`src/rtl/audio_pkg.sv`:
```
// Shared audio-path definitions: sample/frame geometry and DAC link FSM states.
package audio_pkg;

    localparam int SYS_CLK_HZ  = 12_000_000;
    localparam int SAMPLE_W    = 10;
    localparam int DAC_FRAME_W = 16;
    localparam int DAC_PAD_HI  = 4;
    localparam int DAC_PAD_LO  = 2;

    localparam logic [SAMPLE_W-1:0] MIDSCALE = 10'h1FF;

    typedef enum logic [1:0] {
        ST_IDLE,
        ST_SETUP,
        ST_SHIFT,
        ST_HOLD
    } dac_state_e;

    function automatic logic [DAC_FRAME_W-1:0] dac_frame(
        input logic [SAMPLE_W-1:0] s
    );
        return {{DAC_PAD_HI{1'b0}}, s, {DAC_PAD_LO{1'b0}}};
    endfunction

endpackage

```
`src/rtl/tone_dac_spi_tick_gen.sv`:
```
// Modulo-DIV free-running counter; tick is high on the cycle it wraps to 0.
module tick_gen #(
    parameter int unsigned DIV = 250
) (
    input  logic clk,
    input  logic rst_n,
    output logic tick
);

    localparam int unsigned CW = (DIV > 1) ? $clog2(DIV) : 1;
    localparam logic [CW-1:0] LAST = CW'(DIV - 1);

    logic [CW-1:0] cnt_q;
    logic [CW-1:0] cnt_d;

    always_comb begin
        tick  = (cnt_q == LAST);
        cnt_d = tick ? '0 : cnt_q + 1'b1;
    end

    always_ff @(posedge clk or negedge rst_n) begin
        if (!rst_n) begin
            cnt_q <= '0;
        end else begin
            cnt_q <= cnt_d;
        end
    end

endmodule

```
`src/rtl/tone_dac_spi.sv`:
```
// Serialises 10-bit tone samples into 16-bit frames for an external SPI DAC.
module tone_dac_spi
    import audio_pkg::*;
#(
    parameter int unsigned         CLK_DIV    = 2,
    parameter int unsigned         SAMPLE_DIV = 250,
    parameter logic [SAMPLE_W-1:0] MUTE_CODE  = MIDSCALE
) (
    input  logic                clk,
    input  logic                rst_n,
    input  logic [SAMPLE_W-1:0] sample_in,
    input  logic                mute,
    output logic                dac_cs_n,
    output logic                dac_sclk,
    output logic                dac_din,
    output logic                busy,
    output logic                frame_done,
    output logic                overrun
);

    localparam int unsigned HC_W = $clog2(2 * CLK_DIV);
    localparam logic [HC_W-1:0] HALF_LAST = HC_W'(CLK_DIV - 1);
    localparam logic [HC_W-1:0] HOLD_LAST = HC_W'(2 * CLK_DIV - 1);
    localparam logic [4:0]      LAST_BIT  = 5'(DAC_FRAME_W);

    logic tick;

    dac_state_e             state_q, state_d;
    logic [HC_W-1:0]        hc_q, hc_d;
    logic [4:0]             bc_q, bc_d;
    logic [DAC_FRAME_W-1:0] shreg_q, shreg_d;
    logic                   cs_n_q, cs_n_d;
    logic                   sclk_q, sclk_d;
    logic                   ovr_q, ovr_d;

    tick_gen #(
        .DIV (SAMPLE_DIV)
    ) u_tick (
        .clk   (clk),
        .rst_n (rst_n),
        .tick  (tick)
    );

    // din is the shift register MSB; the 2 trailing pad zeros leave it 0 after the frame
    always_comb begin
        state_d = state_q;
        hc_d    = hc_q;
        bc_d    = bc_q;
        shreg_d = shreg_q;
        cs_n_d  = cs_n_q;
        sclk_d  = sclk_q;
        ovr_d   = ovr_q;

        if (tick && (state_q != ST_IDLE)) begin
            ovr_d = 1'b1;
        end

        unique case (state_q)
            ST_IDLE: begin
                if (tick) begin
                    shreg_d = dac_frame(mute ? MUTE_CODE : sample_in);
                    cs_n_d  = 1'b0;
                    sclk_d  = 1'b0;
                    hc_d    = '0;
                    bc_d    = '0;
                    state_d = ST_SETUP;
                end
            end
            ST_SETUP: begin
                if (hc_q == HALF_LAST) begin
                    hc_d    = '0;
                    state_d = ST_SHIFT;
                end else begin
                    hc_d = hc_q + 1'b1;
                end
            end
            ST_SHIFT: begin
                if (hc_q == HALF_LAST) begin
                    hc_d    = '0;
                    sclk_d  = ~sclk_q;
                    if (!sclk_q) begin
                        bc_d = bc_q + 1'b1;
                    end else begin
                        shreg_d = shreg_q << 1;
                        if (bc_q == LAST_BIT) begin
                            cs_n_d  = 1'b1;
                            state_d = ST_HOLD;
                        end
                    end
                end else begin
                    hc_d = hc_q + 1'b1;
                end
            end
            ST_HOLD: begin
                if (hc_q == HOLD_LAST) begin
                    hc_d    = '0;
                    state_d = ST_IDLE;
                end else begin
                    hc_d = hc_q + 1'b1;
                end
            end
            default: begin
                state_d = ST_IDLE;
            end
        endcase
    end

    always_ff @(posedge clk or negedge rst_n) begin
        if (!rst_n) begin
            state_q <= ST_IDLE;
            hc_q    <= '0;
            bc_q    <= '0;
            shreg_q <= '0;
            cs_n_q  <= 1'b1;
            sclk_q  <= 1'b0;
            ovr_q   <= 1'b0;
        end else begin
            state_q <= state_d;
            hc_q    <= hc_d;
            bc_q    <= bc_d;
            shreg_q <= shreg_d;
            cs_n_q  <= cs_n_d;
            sclk_q  <= sclk_d;
            ovr_q   <= ovr_d;
        end
    end

    assign dac_cs_n   = cs_n_q;
    assign dac_sclk   = sclk_q;
    assign dac_din    = shreg_q[DAC_FRAME_W-1];
    assign busy       = (state_q != ST_IDLE);
    assign frame_done = (state_q == ST_HOLD) && (hc_q == HOLD_LAST);
    assign overrun    = ovr_q;

endmodule

```
`config.mk`:
```
export PLATFORM = asap7
export DESIGN_NAME = tone_dac_spi
export DESIGN_NICKNAME = d
export VERILOG_FILES = /design/src/rtl/audio_pkg.sv /design/src/rtl/tone_dac_spi_tick_gen.sv /design/src/rtl/tone_dac_spi.sv
export SDC_FILE = /design/constraint.sdc
export NUM_CORES = 1
export LEC_CHECK = 0
export BUFFER_PORTS_ARGS = -buffer_cell BUFx2_ASAP7_75t_R
export CORE_ASPECT_RATIO = 0.75
export CORE_MARGIN = 3
export CORE_UTILIZATION = 61
export CORNER = WC
export CTS_BUF_LIST = BUFx8_ASAP7_75t_R
export CTS_CLUSTER_SIZE = 12
export DETAILED_ROUTE_END_ITERATION = 10
export GPL_TIMING_DRIVEN = 0
export HOLD_SLACK_MARGIN = 2.0
export PLACE_DENSITY_LB_ADDON = 0.05
export SYNTH_ARGS = -nofsm -noshare
export SYNTH_HDL_FRONTEND = slang
export SYNTH_SLANG_ARGS = --single-unit
```
`constraint.sdc`:
```
# times in ps, capacitances in fF
create_clock -name clk -period 540 [get_ports clk]
set_input_delay 108 -clock clk [delete_from_list [all_inputs] [get_ports clk]]
set_output_delay 108 -clock clk [all_outputs]
set_load 5 [all_outputs]
```
Word level (Yosys, flattened, before mapping) --
Cells that the tools add are included.
Storage, ports and cells: register bits 36, bits of input ports 13
Operators by class: add/sub/neg operators 3, equality and inequality tests 14, mux-type cells 28, bitwise gates (word level) 1, reductions and logical operators 11
Operators with widths (number):
- $mux W16 | 3
- $pmux W16 S2 | 1
- $mux W2 | 9
- $mux W5 | 3
- $ne A2 B2 Y1 const B | 7
- $mux W10 | 1
- $pmux W5 S2 | 1
- $add A8 B1 Y8 const B | 1
- $eq A8 B8 Y1 const B | 1
- $mux W8 | 1
- $pmux W2 S4 | 1
- $reduce_and A4 Y1 | 2
- $eq A2 B2 Y1 const B | 3
- $pmux W2 S3 | 1
- $reduce_and A6 Y1 | 1
- $add A5 B1 Y5 const B | 1
- $eq A5 B5 Y1 const B | 1
- $mux W1 | 5
- $reduce_and A5 Y1 | 1
- $eq A2 B1 Y1 const B | 2
- $pmux W1 S2 | 2
- $reduce_bool A2 Y1 | 2
- $reduce_and A3 Y1 | 1
- $add A2 B1 Y2 const B | 1
- other kinds (4) | 5

Logic depth before layout (Yosys ltp) --
Gate-level depths: netlist of the first run.
word-level depth 5, depth in mapped cells 7

By module --
From an unflattened synthesis of the first run, not the netlist that was laid out.
Unflattened totals: cells, all modules 204, area, all modules 29.262 µm²
Modules (own cells, without submodules):
- tone_dac_spi | times used 1, cells each 167, area each 23.751 µm², seq. area each 9.856 µm²
- tick_gen | times used 1, cells each 37, area each 5.511 µm², seq. area each 3.033 µm²

Least setup slack after synthesis of the first run --
Ideal clock, no wire load.
path kind reg-to-reg, start point register u_tick.cnt_q[3], end point register bc_q[1], arrival time 435.6 ps, required time 500.5 ps, setup slack 64.9 ps, cell stages (with the launch flop) 7, period minus slack after synthesis 475.1 ps, path through DFFASRHQNx1 -> OR4x1 -> OR4x2 -> BUFx3 -> OA22x2 -> OR4x1 -> OAI21x1
Between the ends: cells in the longest elaborated chain, start to end 3
Ends and longest elaborated chain:
- start: declaration | RTL line tone_dac_spi_tick_gen.sv:13 | logic [CW-1:0] cnt_q;
- start signal: assignment | RTL line tone_dac_spi_tick_gen.sv:25 | cnt_q <= cnt_d;
- $eq A8 B8 Y1 | RTL line tone_dac_spi_tick_gen.sv:17 | tick = (cnt_q == LAST);
- $ne A2 B2 Y1 (no line)
- $reduce_and A4 Y1 (no line)
- end signal: assignment | RTL line tone_dac_spi.sv:112 | bc_q <= '0;
- end signal: assignment | RTL line tone_dac_spi.sv:120 | bc_q <= bc_d;
- end: declaration | RTL line tone_dac_spi.sv:30 | logic [4:0] bc_q, bc_d;
Every way passes these cells. A chain may end at the register's enable or synchronous reset.

Worst setup path after layout of the first run --
start point register u_tick.cnt_q[3], end point register cs_n_q (netlist: dac_cs_n)
Between the ends: cells in the longest elaborated chain, start to end 3
Ends and longest elaborated chain:
- $eq A8 B8 Y1 | RTL line tone_dac_spi_tick_gen.sv:17
- $ne A2 B2 Y1 (no line)
- $reduce_and A5 Y1 (no line)
- end signal: assignment | RTL line tone_dac_spi.sv:122 | cs_n_q <= cs_n_d;
- end: declaration | RTL line tone_dac_spi.sv:32 | logic cs_n_q, cs_n_d;
Every way passes these cells.

==> out/summary.txt, run 1 <==
Status: finished, final reports clean
Post-Place Cells: 268
Cts hold-fix bufs: 0
TNS Setup: 0 ps
Drt first-iter violations: 43
Clock sinks: 34
Mapped cell area: 26.0 um2
Unrepaired setup endpoints after global routing: false
Die footprint: 158 um2
Critical path arrival: 557 ps
Dominant cells by area after synthesis: DFFASRHQNx1 50%, AO21x1 6.1%, OR3x1 5.4%
Clock H-tree levels: 2
Critical Path Start Type: register
Mapped Cells: 178
Reg clk slew, reported paths: 21 ps
Diodes inserted: 0
WL/cell: 1.81 um
Leakage power: 356 nW
Post-cts resize count: 0
Leading area contributor after synthesis: DFFASRHQNx1
Yosys top cell area share: 0.496
Pwr/cell area: 2730 nW/um2
Hold crit path type: register to register
Final worst-path cycle share: 0.919
Max stage delay on crit path: 121 ps
Grt total ovfl: 0
Root Buffer: BUFx8
Hold violation count in the final report: 0
NumNets Final: 248
Required @ worst endpoint: 601 ps
Filler Cells Inserted: 208
Peak supply drop: 1.26 mV
Clock skew: 3.40 ps
Flops & latches, synth: 34
CTS tree: built
Synth warn: 1
IO Pins: 19
Critical Path, Cell by Cell: OR4x1 -> OR5x2 -> AOI21x1 -> BUFx6f -> OAI21x1 -> AO32x1 -> BUFx3
Syn avg cell area: 0.146 um2
Critical path class: register to register
Distinct cells, synth: 30
Largest net degree at the start of global routing: 35
Non-filler instance count after layout: 276
Total of max-cap violations: 0
Tmin final: 496 ps
CP max stage cell: DFFASRHQNx1
Vias in the first global route: 1,672
Top Family by Delay on Critical Path: simple AND/OR/NAND/NOR gates
PortBufs: 17
Slew @ Worst Pin: 232 ps
Max-slew violation count: 0
Global-route wire length before repair: 813 um
Initial Utilization: 0.641
Core area: 40.5 um2
Die height: 11.7 um
Buffers and inverters on the worst path: 2
CTS Buf Count: 5
Detail Route Antenna Nets: 0
FP Rows: 20
CP max FO: 10
Vias: 1,852
Rel. slew slack: 0.275
Final setup viols: 0
Bufs on Longest Clock Path: 2
Area growth syn-to-layout: 18.8%
Fmax: 2010 MHz
Chip Width: 13.5 um
First drt pass iteration count: 4
Worst skew pair latency: 67 ps
DRC violations left: 0
Share of the yosys chip area belonging to registers: 0.496
Total Routed Length: 500 um
Worst setup EP type: register
GRT Total Usage: 0.0398
Vias per cell: 6.71
Fraction of layout cells with a size suffix above 1: 0.254
DP Wirelength: 376 um
Gp weighted congestion: 0.551
Post-CTS Setup Repair Bufs: 0
==> report_power, final <==
| group | switching, mW | leakage, nW | internal [mW] |
|---|---|---|---|
| clock network | 0.0198 | 18.3 | 0.0257 |
| logic | 0.00314 | 271 | 0.00143 |
| registers | 0 | 66.2 | 0.0338 |
| total | 0.0229 | 356 | 0.0610 |
==> worst paths after layout <==
path / startpoint / endpoint / slack [ps] / depth (start not counted)
worst max register to register: u_tick.cnt_q[3]$_DFF_PN0_ / dac_cs_n$_DFFE_PN1P_ / 44 / 7
worst max-delay path: u_tick.cnt_q[3]$_DFF_PN0_ / dac_cs_n$_DFFE_PN1P_ / 44 / 7
max in group asynchronous: rst_n / dac_cs_n$_DFFE_PN1P_ / 349 / 1
worst min-delay path: overrun$_DFFE_PN0P_ / overrun$_DFFE_PN0P_ / 82 / 1
min in group asynchronous: rst_n / shreg_q[7]$_DFFE_PN0P_ / 85 / 1
worst min register to register: overrun$_DFFE_PN0P_ / overrun$_DFFE_PN0P_ / 82 / 1
==> flip-flops by register name, indices dropped and copies added (netlist names) <==
signal / flops
bc_q: 5
dac_cs_n: 1
dac_sclk: 1
hc_q: 2
overrun: 1
shreg_q: 14
state_q: 2
u_tick.cnt_q: 8
==> synth_stat cells, drive strengths merged <==
master      n
TIEHI       1
AND2        6
OR5         1
AOI21       6
OA22        1
DFFASRHQN  34
NOR2        3
BUF        10
XOR2        1
OR4         5
OAI21       9
OR2         4
OA211       9
AND5        1
AND4        3
AO22        2
OAI22       4
NAND2       6
INV        25
AOI211      1
AO21       18
AO32        1
AND3        5
NOR3        1
OR3        16
AOI22       1
OA21        4
==> cells by family after synthesis <==
family	count (synthesis)	share of synthesized area
AO/OA/AOI/OAI	56	0.239
AND/OR/NAND/NOR	51	0.182
buffers and inverters	35	0.0752
flip-flops	34	0.496
XOR/XNOR	1	0.00617
other	1	0.00168
==> layout by cell type (no fill, tap or decap) <==
cell         instances
AND5x1               1
AO22x1               2
BUFx2               22
OAI21x1              9
BUFx6f               1
XOR2x2               1
AND2x2               6
OR4x1                4
OR5x2                1
BUFx3                4
AOI22x1              1
OR3x1               16
AO21x1              18
NOR2x1               3
OA211x2              9
NOR3x1               1
AND4x1               3
INVx1               27
AND3x1               5
DFFASRHQNx1         34
OAI22x1              4
OA21x2               4
AO32x1               1
OR2x2                4
OA22x2               1
NAND2x1              6
AOI211x1             1
BUFx8                5
INVx3                1
AOI21x1              6
TIEHIx1             34
OR4x2                1
==> layer usage <==
layer | wire (um) | track usage
M2 | 192 | 0.0925
M3 | 222 | 0.0684
M4 | 60 | 0.0175
M5 | 25 | 0.0180
M6 | 0 | 0
M7 | 0 | 0
==> per-stage QoR <==
stage	hold WS (ps)	power (mW)	setup slack [ps]	util	cell area (um2)
2_1_floorplan	65.2	0.0372	64.9	-	27.4
3_3_place_gp	80.5	0.0394	49.1	0.736	29.8
3_5_place_dp	82.6	0.0395	43.1	0.736	29.8
4_1_cts	82.6	0.0849	45.1	0.762	30.9
5_1_grt	87.3	0.0871	30.8	0.762	30.9
6_report	81.8	0.0843	43.7	0.762	30.9
==> cell type report <==
type | instances | area [um2] | share of cell area
flip-flops and latches | 34 | 12.9 | 0.417
multi-input cells | 108 | 11.1 | 0.360
tie cells | 34 | 1.49 | 0.0482
repair buffers | 17 | 1.24 | 0.0401
well taps | 40 | 1.17 | 0.0378
inverters | 25 | 1.09 | 0.0354
clock buffers | 5 | 0.875 | 0.0283
plain buffers | 10 | 0.860 | 0.0279
clock inverters | 3 | 0.160 | 0.00519
==> worst reg2reg max path: cells and delay by family, from the launching register on <==
family	cells	stage delay, ps
AOI/OAI and AO/OA	3	107
and+or+nand+nor	2	190
buffers and inverters	2	74
DFF	1	121
Power figures use the tool's default switching activity.
==> inputs of run 2 (changes only) <==
--- a/config.mk
+++ b/config.mk
@@ -5,14 +5,14 @@
 export SDC_FILE = /design/constraint.sdc
 export NUM_CORES = 1
 export LEC_CHECK = 0
-export BUFFER_PORTS_ARGS = -buffer_cell BUFx2_ASAP7_75t_R
 export CORE_ASPECT_RATIO = 0.75
 export CORE_MARGIN = 3
-export CORE_UTILIZATION = 61
+export CORE_UTILIZATION = 64
 export CORNER = WC
 export CTS_BUF_LIST = BUFx8_ASAP7_75t_R
 export CTS_CLUSTER_SIZE = 12
 export DETAILED_ROUTE_END_ITERATION = 10
+export DONT_BUFFER_PORTS = 1
 export GPL_TIMING_DRIVEN = 0
 export HOLD_SLACK_MARGIN = 2.0
 export PLACE_DENSITY_LB_ADDON = 0.05
==> run 2 against run 1 <==
  * Hold slack worse by 74 ps
  * Wire length is 3.4% lower
  * Power is 13% higher
  * Combinational power is 41% lower
  * Flip-flop and latch count stayed put
  * Register-to-register slack worse by 4 ps
  * First-iteration DRC count is 70% higher
  * Count of clock-buffer cells in the layout is 3 higher
  * Critical path depth is 1 lower
  * Die area is 2.5% lower
  * Critical endpoint is now bc_q[1]$_DFFE_PN0P_
  * Core utilization is 4.1 points higher
  * Setup slack worse by 3.9 ps
==> out/summary.txt, run 2 (synthesis gave the netlist of run 1 again) <==
Status: finished, final reports clean
Chip Width: 13.4 um
NumNets Final: 232
Cts hold-fix bufs: 1
Global-route wire length before repair: 801 um
M3 wire len: 216 um
Unrepaired setup endpoints after global routing: false
Fmax: 2000 MHz
Max-slew violation count: 0
Final Hold Slack: 8.14 ps
Max reg flops: 14
Post-cts resize count: 0
WL M4: 73 um
Leakage power: 341 nW
GRT Total Usage: 0.0386
Rel. slew slack: 0.560
Worst setup EP type: register
Drt first-iter violations: 73
CP max FO: 9
Core area: 37.4 um2
FP Rows: 19
Diodes inserted: 0
Vias per cell: 7.13
Vias in the first global route: 1,687
Most frequent cells in the layout: 34 x DFFASRHQNx1, 34 x TIEHIx1, 25 x INVx1
DP Wirelength: 359 um
Hold violation count in the final report: 0
DRT M2 WL: 165 um
Biggest regs: shreg_q (14), u_tick.cnt_q (8), bc_q (5)
Detail Route Antenna Nets: 0
Clock H-tree levels: 2
DRC violations left: 0
Worst skew pair latency: 66 ps
WL/cell: 1.87 um
CP max stage cell: DFFASRHQNx1
TNS Setup: 0 ps
Area growth syn-to-layout: 15.5%
Final setup viols: 0
Critical Path, Cell by Cell: OR4x1 -> OR4x2 -> BUFx3 -> OA22x2 -> OR4x1 -> OAI21x1
Root Buffer: BUFx8
Gp weighted congestion: 0.552
Fin area: 30.0 um2
Worst r2r src: u_tick.cnt_q[3]$_DFF_PN0_
PortBufs: 0
Initial Utilization: 0.695
Clock skew: 2.89 ps
Vias: 1,840
Most common cell on crit path: OR4x1
Reg2reg setup slack: 40 ps
Reg clk slew, reported paths: 21 ps
Post-CTS Setup Repair Bufs: 0
Slew @ Worst Pin: 141 ps
Hold crit path type: input port to async pin
Pwr/cell area: 3180 nW/um2
Critical Path Start Type: register
RR Endpoint: bc_q[1]$_DFFE_PN0P_
Total of max-cap violations: 0
Required @ worst endpoint: 573 ps
Die height: 11.5 um
CTS tree: built
Largest register by flop count: shreg_q
Top Family by Delay on Critical Path: simple AND/OR/NAND/NOR gates
Bufs on Longest Clock Path: 2
Total design power: 0.0956 mW
Buffers and inverters on the worst path: 1
Fraction of layout cells with a size suffix above 1: 0.209
IO Pins: 19
Peak supply drop: 1.64 mV
Total Routed Length: 483 um
Tmin final: 500 ps
Final worst-path cycle share: 0.926
Critical path arrival: 533 ps
First drt pass iteration count: 4
CTS Buf Count: 5
Die footprint: 154 um2
Largest net degree at the start of global routing: 35
Clock sinks: 34
Grt total ovfl: 0
R2R cell count: 6
Placed Area: 28.5 um2
Max stage delay on crit path: 122 ps
Critical path class: register to register
[run 2: through the flow]
step                 util  cells  worst slack, ps
finish              0.803    258             39.8
detailed placement  0.763    249             45.0
floorplan               -    211             64.9
CTS                 0.803    258             44.6
global route        0.803    258             31.6
global placement    0.763    249             49.6
[run 2: worst reg2reg max path, stage by stage, from the launching register on]
cell	delay, ps
DFFASRHQNx1	122
OR4x1	86
OR4x2	74
BUFx3	44
OA22x2	57
OR4x1	69
OAI21x1	15
[run 2: cell type report]
class | count | area, um2
clock buffer | 8 | 1.40
tie | 34 | 1.49
fill | 184 | 7.38
tap | 38 | 1.11
timing repair buffer | 1 | 0.0729
buffer | 10 | 0.860
multi-input combinational | 108 | 11.1
sequential | 34 | 12.9
inverter | 25 | 1.09
[run 2: power breakdown]
part	internal (mW)	switching [mW]	total, mW
registers	0.0338	0	0.0339
logic	0.000699	0.00190	0.00285
clock network	0.0391	0.0197	0.0588
[run 2: worst max path at each step]
stage | to | from | cells after the start
2_1_floorplan | bc_q[1]$_DFFE_PN0P_ | u_tick.cnt_q[3]$_DFF_PN0_ | 6
6_report | bc_q[1]$_DFFE_PN0P_ | u_tick.cnt_q[3]$_DFF_PN0_ | 6
4_1_cts | bc_q[1]$_DFFE_PN0P_ | u_tick.cnt_q[3]$_DFF_PN0_ | 6
3_3_place_gp | bc_q[1]$_DFFE_PN0P_ | u_tick.cnt_q[3]$_DFF_PN0_ | 6
5_1_grt | dac_cs_n$_DFFE_PN1P_ | u_tick.cnt_q[3]$_DFF_PN0_ | 7
3_5_place_dp | bc_q[1]$_DFFE_PN0P_ | u_tick.cnt_q[3]$_DFF_PN0_ | 6
[run 2: per-layer routing]
layer  global-route usage  vias up  part of all wire
M1                      -      665                 -
M2                 0.0858      961              0.34
M3                 0.0681      195              0.45
M4                 0.0189       19              0.15
M5                 0.0169        0             0.056
M6                      0        0                 0
M7                      0        -                 0
==> inputs of run 3 (changes only) <==
--- a/config.mk
+++ b/config.mk
@@ -7,7 +7,7 @@
 export LEC_CHECK = 0
 export CORE_ASPECT_RATIO = 0.75
 export CORE_MARGIN = 3
-export CORE_UTILIZATION = 64
+export CORE_UTILIZATION = 40
 export CORNER = WC
 export CTS_BUF_LIST = BUFx8_ASAP7_75t_R
 export CTS_CLUSTER_SIZE = 12
==> constraint.sdc (replaced) <==
# times in ps, capacitances in fF
create_clock -name clk -period 540 [get_ports clk]
set_input_delay 27 -clock clk [delete_from_list [all_inputs] [get_ports clk]]
set_output_delay 27 -clock clk [all_outputs]
set_load 5 [all_outputs]
==> run 3 against run 2 <==
  * Maximum frequency is 0.23% higher
  * Wire length up 6.2%
  * Setup slack improved by 1.1 ps
  * Die area is 29% higher
  * Combinational power up 39%
  * Sequential power barely moved
  * Count of clock-buffer cells in the layout is 3 lower
  * Critical endpoint is now dac_cs_n$_DFFE_PN1P_
==> out/summary.txt, run 3 (synthesis gave the netlist of run 1 again) <==
Worst setup EP type: register
Max stage delay on crit path: 123 ps
WL M4: 54 um
Chip Width: 15.3 um
DRT M2 WL: 216 um
CTS tree: built
Critical Path, Cell by Cell: OR4x1 -> OR5x2 -> AOI21x1 -> BUFx6f -> OAI21x1 -> AO32x1 -> BUFx3
Rel. slew slack: 0.276
Critical path arrival: 560 ps
Largest net degree at the start of global routing: 35
Total Routed Length: 513 um
Vias per cell: 6.65
DP Wirelength: 382 um
Total of max-cap violations: 0
Required @ worst endpoint: 601 ps
Non-filler instance count after layout: 268
Tmin final: 499 ps
Die height: 13.0 um
Bufs on Longest Clock Path: 2
Global-route wire length before repair: 839 um
NumNets Final: 233
Grt total ovfl: 0
Vias in the first global route: 1,605
Diodes inserted: 0
Largest register by flop count: shreg_q
PortBufs: 0
Core area: 59.8 um2
Fraction of layout cells with a size suffix above 1: 0.209
Critical path class: register to register
Most frequent cells in the layout: 34 x DFFASRHQNx1, 34 x TIEHIx1, 25 x INVx1
Final setup viols: 0
Clock H-tree levels: 2
Clock skew: 2.95 ps
IO Pins: 19
Drt first-iter violations: 22
Top Family by Delay on Critical Path: simple AND/OR/NAND/NOR gates
Leakage power: 333 nW
Peak supply drop: 0.973 mV
WL/cell: 1.91 um
Gp weighted congestion: 0.540
Die footprint: 199 um2
GRT Total Usage: 0.0332
Detail Route Antenna Nets: 0
M3 wire len: 232 um
First drt pass iteration count: 4
CP max stage cell: DFFASRHQNx1
Finished Core Util: 0.501
Hold violation count in the final report: 0
CP max FO: 10
TNS Setup: 0 ps
CTS Buf Count: 5
Post-Place Cells: 259
Worst skew pair latency: 66 ps
Status: finished, final reports clean
Pwr/cell area: 2770 nW/um2
Vias: 1,781
Root Buffer: BUFx8
DRC violations left: 0
Clock sinks: 34
Biggest regs: shreg_q (14), u_tick.cnt_q (8), bc_q (5)
Final Hold Slack: 8.18 ps
Reg clk slew, reported paths: 21 ps
Critical Path Start Type: register
FP Rows: 24
Slew @ Worst Pin: 232 ps
Max-slew violation count: 0
Final worst-path cycle share: 0.924
Fmax: 2000 MHz
Buffers and inverters on the worst path: 2
Total design power: 0.0831 mW
Area growth syn-to-layout: 15.3%
Unrepaired setup endpoints after global routing: false
Hold crit path type: input port to register
Max reg flops: 14
Initial Utilization: 0.434
==> run 3: changes by cell type in the layout (fill, tap and decap cells not counted) <==
cell | before | now
BUFx2 | 6 | 7
BUFx8 | 8 | 5
INVx2 | 0 | 2
==> run 3: layout make-up <==
cell class                 instances  area, um2
tap                               48       1.40
sequential                        34       12.9
fill                             324       29.9
tie                               34       1.49
multi-input combinational        108       11.1
clock inverter                     2      0.117
buffer                            10      0.860
clock buffer                       5      0.875
timing repair buffer               2      0.146
inverter                          25       1.09
==> run 3: tightest hold or removal path, cell delays in order <==
cell and delay (ps):
INVx1 6, OR3x1 18, OA211x2 33, AOI21x1 12
==> run 3: where the power goes <==
| part | internal [mW] | total (mW) | leakage, nW | switching [mW] |
|---|---|---|---|---|
| sequential | 0.0338 | 0.0339 | 66.2 | 0 |
| combinational | 0.000780 | 0.00397 | 249 | 0.00294 |
| clock | 0.0253 | 0.0452 | 17.9 | 0.0198 |
| total | 0.0600 | 0.0831 | 333 | 0.0228 |
==> run 3: routing by layer <==
metal / GRT usage / vias up / part of all wire
M6: 0 / 0 / 0
M4: 0.0184 / 14 / 0.11
M5: 0.00736 / 0 / 0.019
M1: - / 666 / -
M3: 0.0578 / 100 / 0.45
M7: 0 / - / 0
M2: 0.0788 / 1001 / 0.42
==> run 3: worst paths after layout <==
path | start | cells past startpoint | to | slack (ps)
worst min register to register | overrun$_DFFE_PN0P_ | 1 | overrun$_DFFE_PN0P_ | 80
max in group asynchronous | rst_n | 1 | dac_cs_n$_DFFE_PN1P_ | 434
worst max-delay path | u_tick.cnt_q[3]$_DFF_PN0_ | 7 | dac_cs_n$_DFFE_PN1P_ | 41
worst min-delay path | sample_in[9] | 4 | shreg_q[11]$_DFFE_PN0P_ | 8
min in group asynchronous | rst_n | 1 | u_tick.cnt_q[7]$_DFF_PN0_ | 8
worst max register to register | u_tick.cnt_q[3]$_DFF_PN0_ | 7 | dac_cs_n$_DFFE_PN1P_ | 41
==> run 3: stage by stage <==
step                      worst slack, ps  instance area, um2
after floorplan                      64.9                27.4
after CTS                            41.8                30.0
final                                40.9                30.0
after global placement               44.6                28.8
after detailed placement             41.4                28.8
after global routing                 26.7                30.0
==> run 3: timing repair <==
action,4_1_cts,5_1_grt
setup buffers,0,0
hold buffers,2,0
endpoints found under the setup margin,0,0
gates resized for setup,0,0
endpoints found under the hold margin,35,0
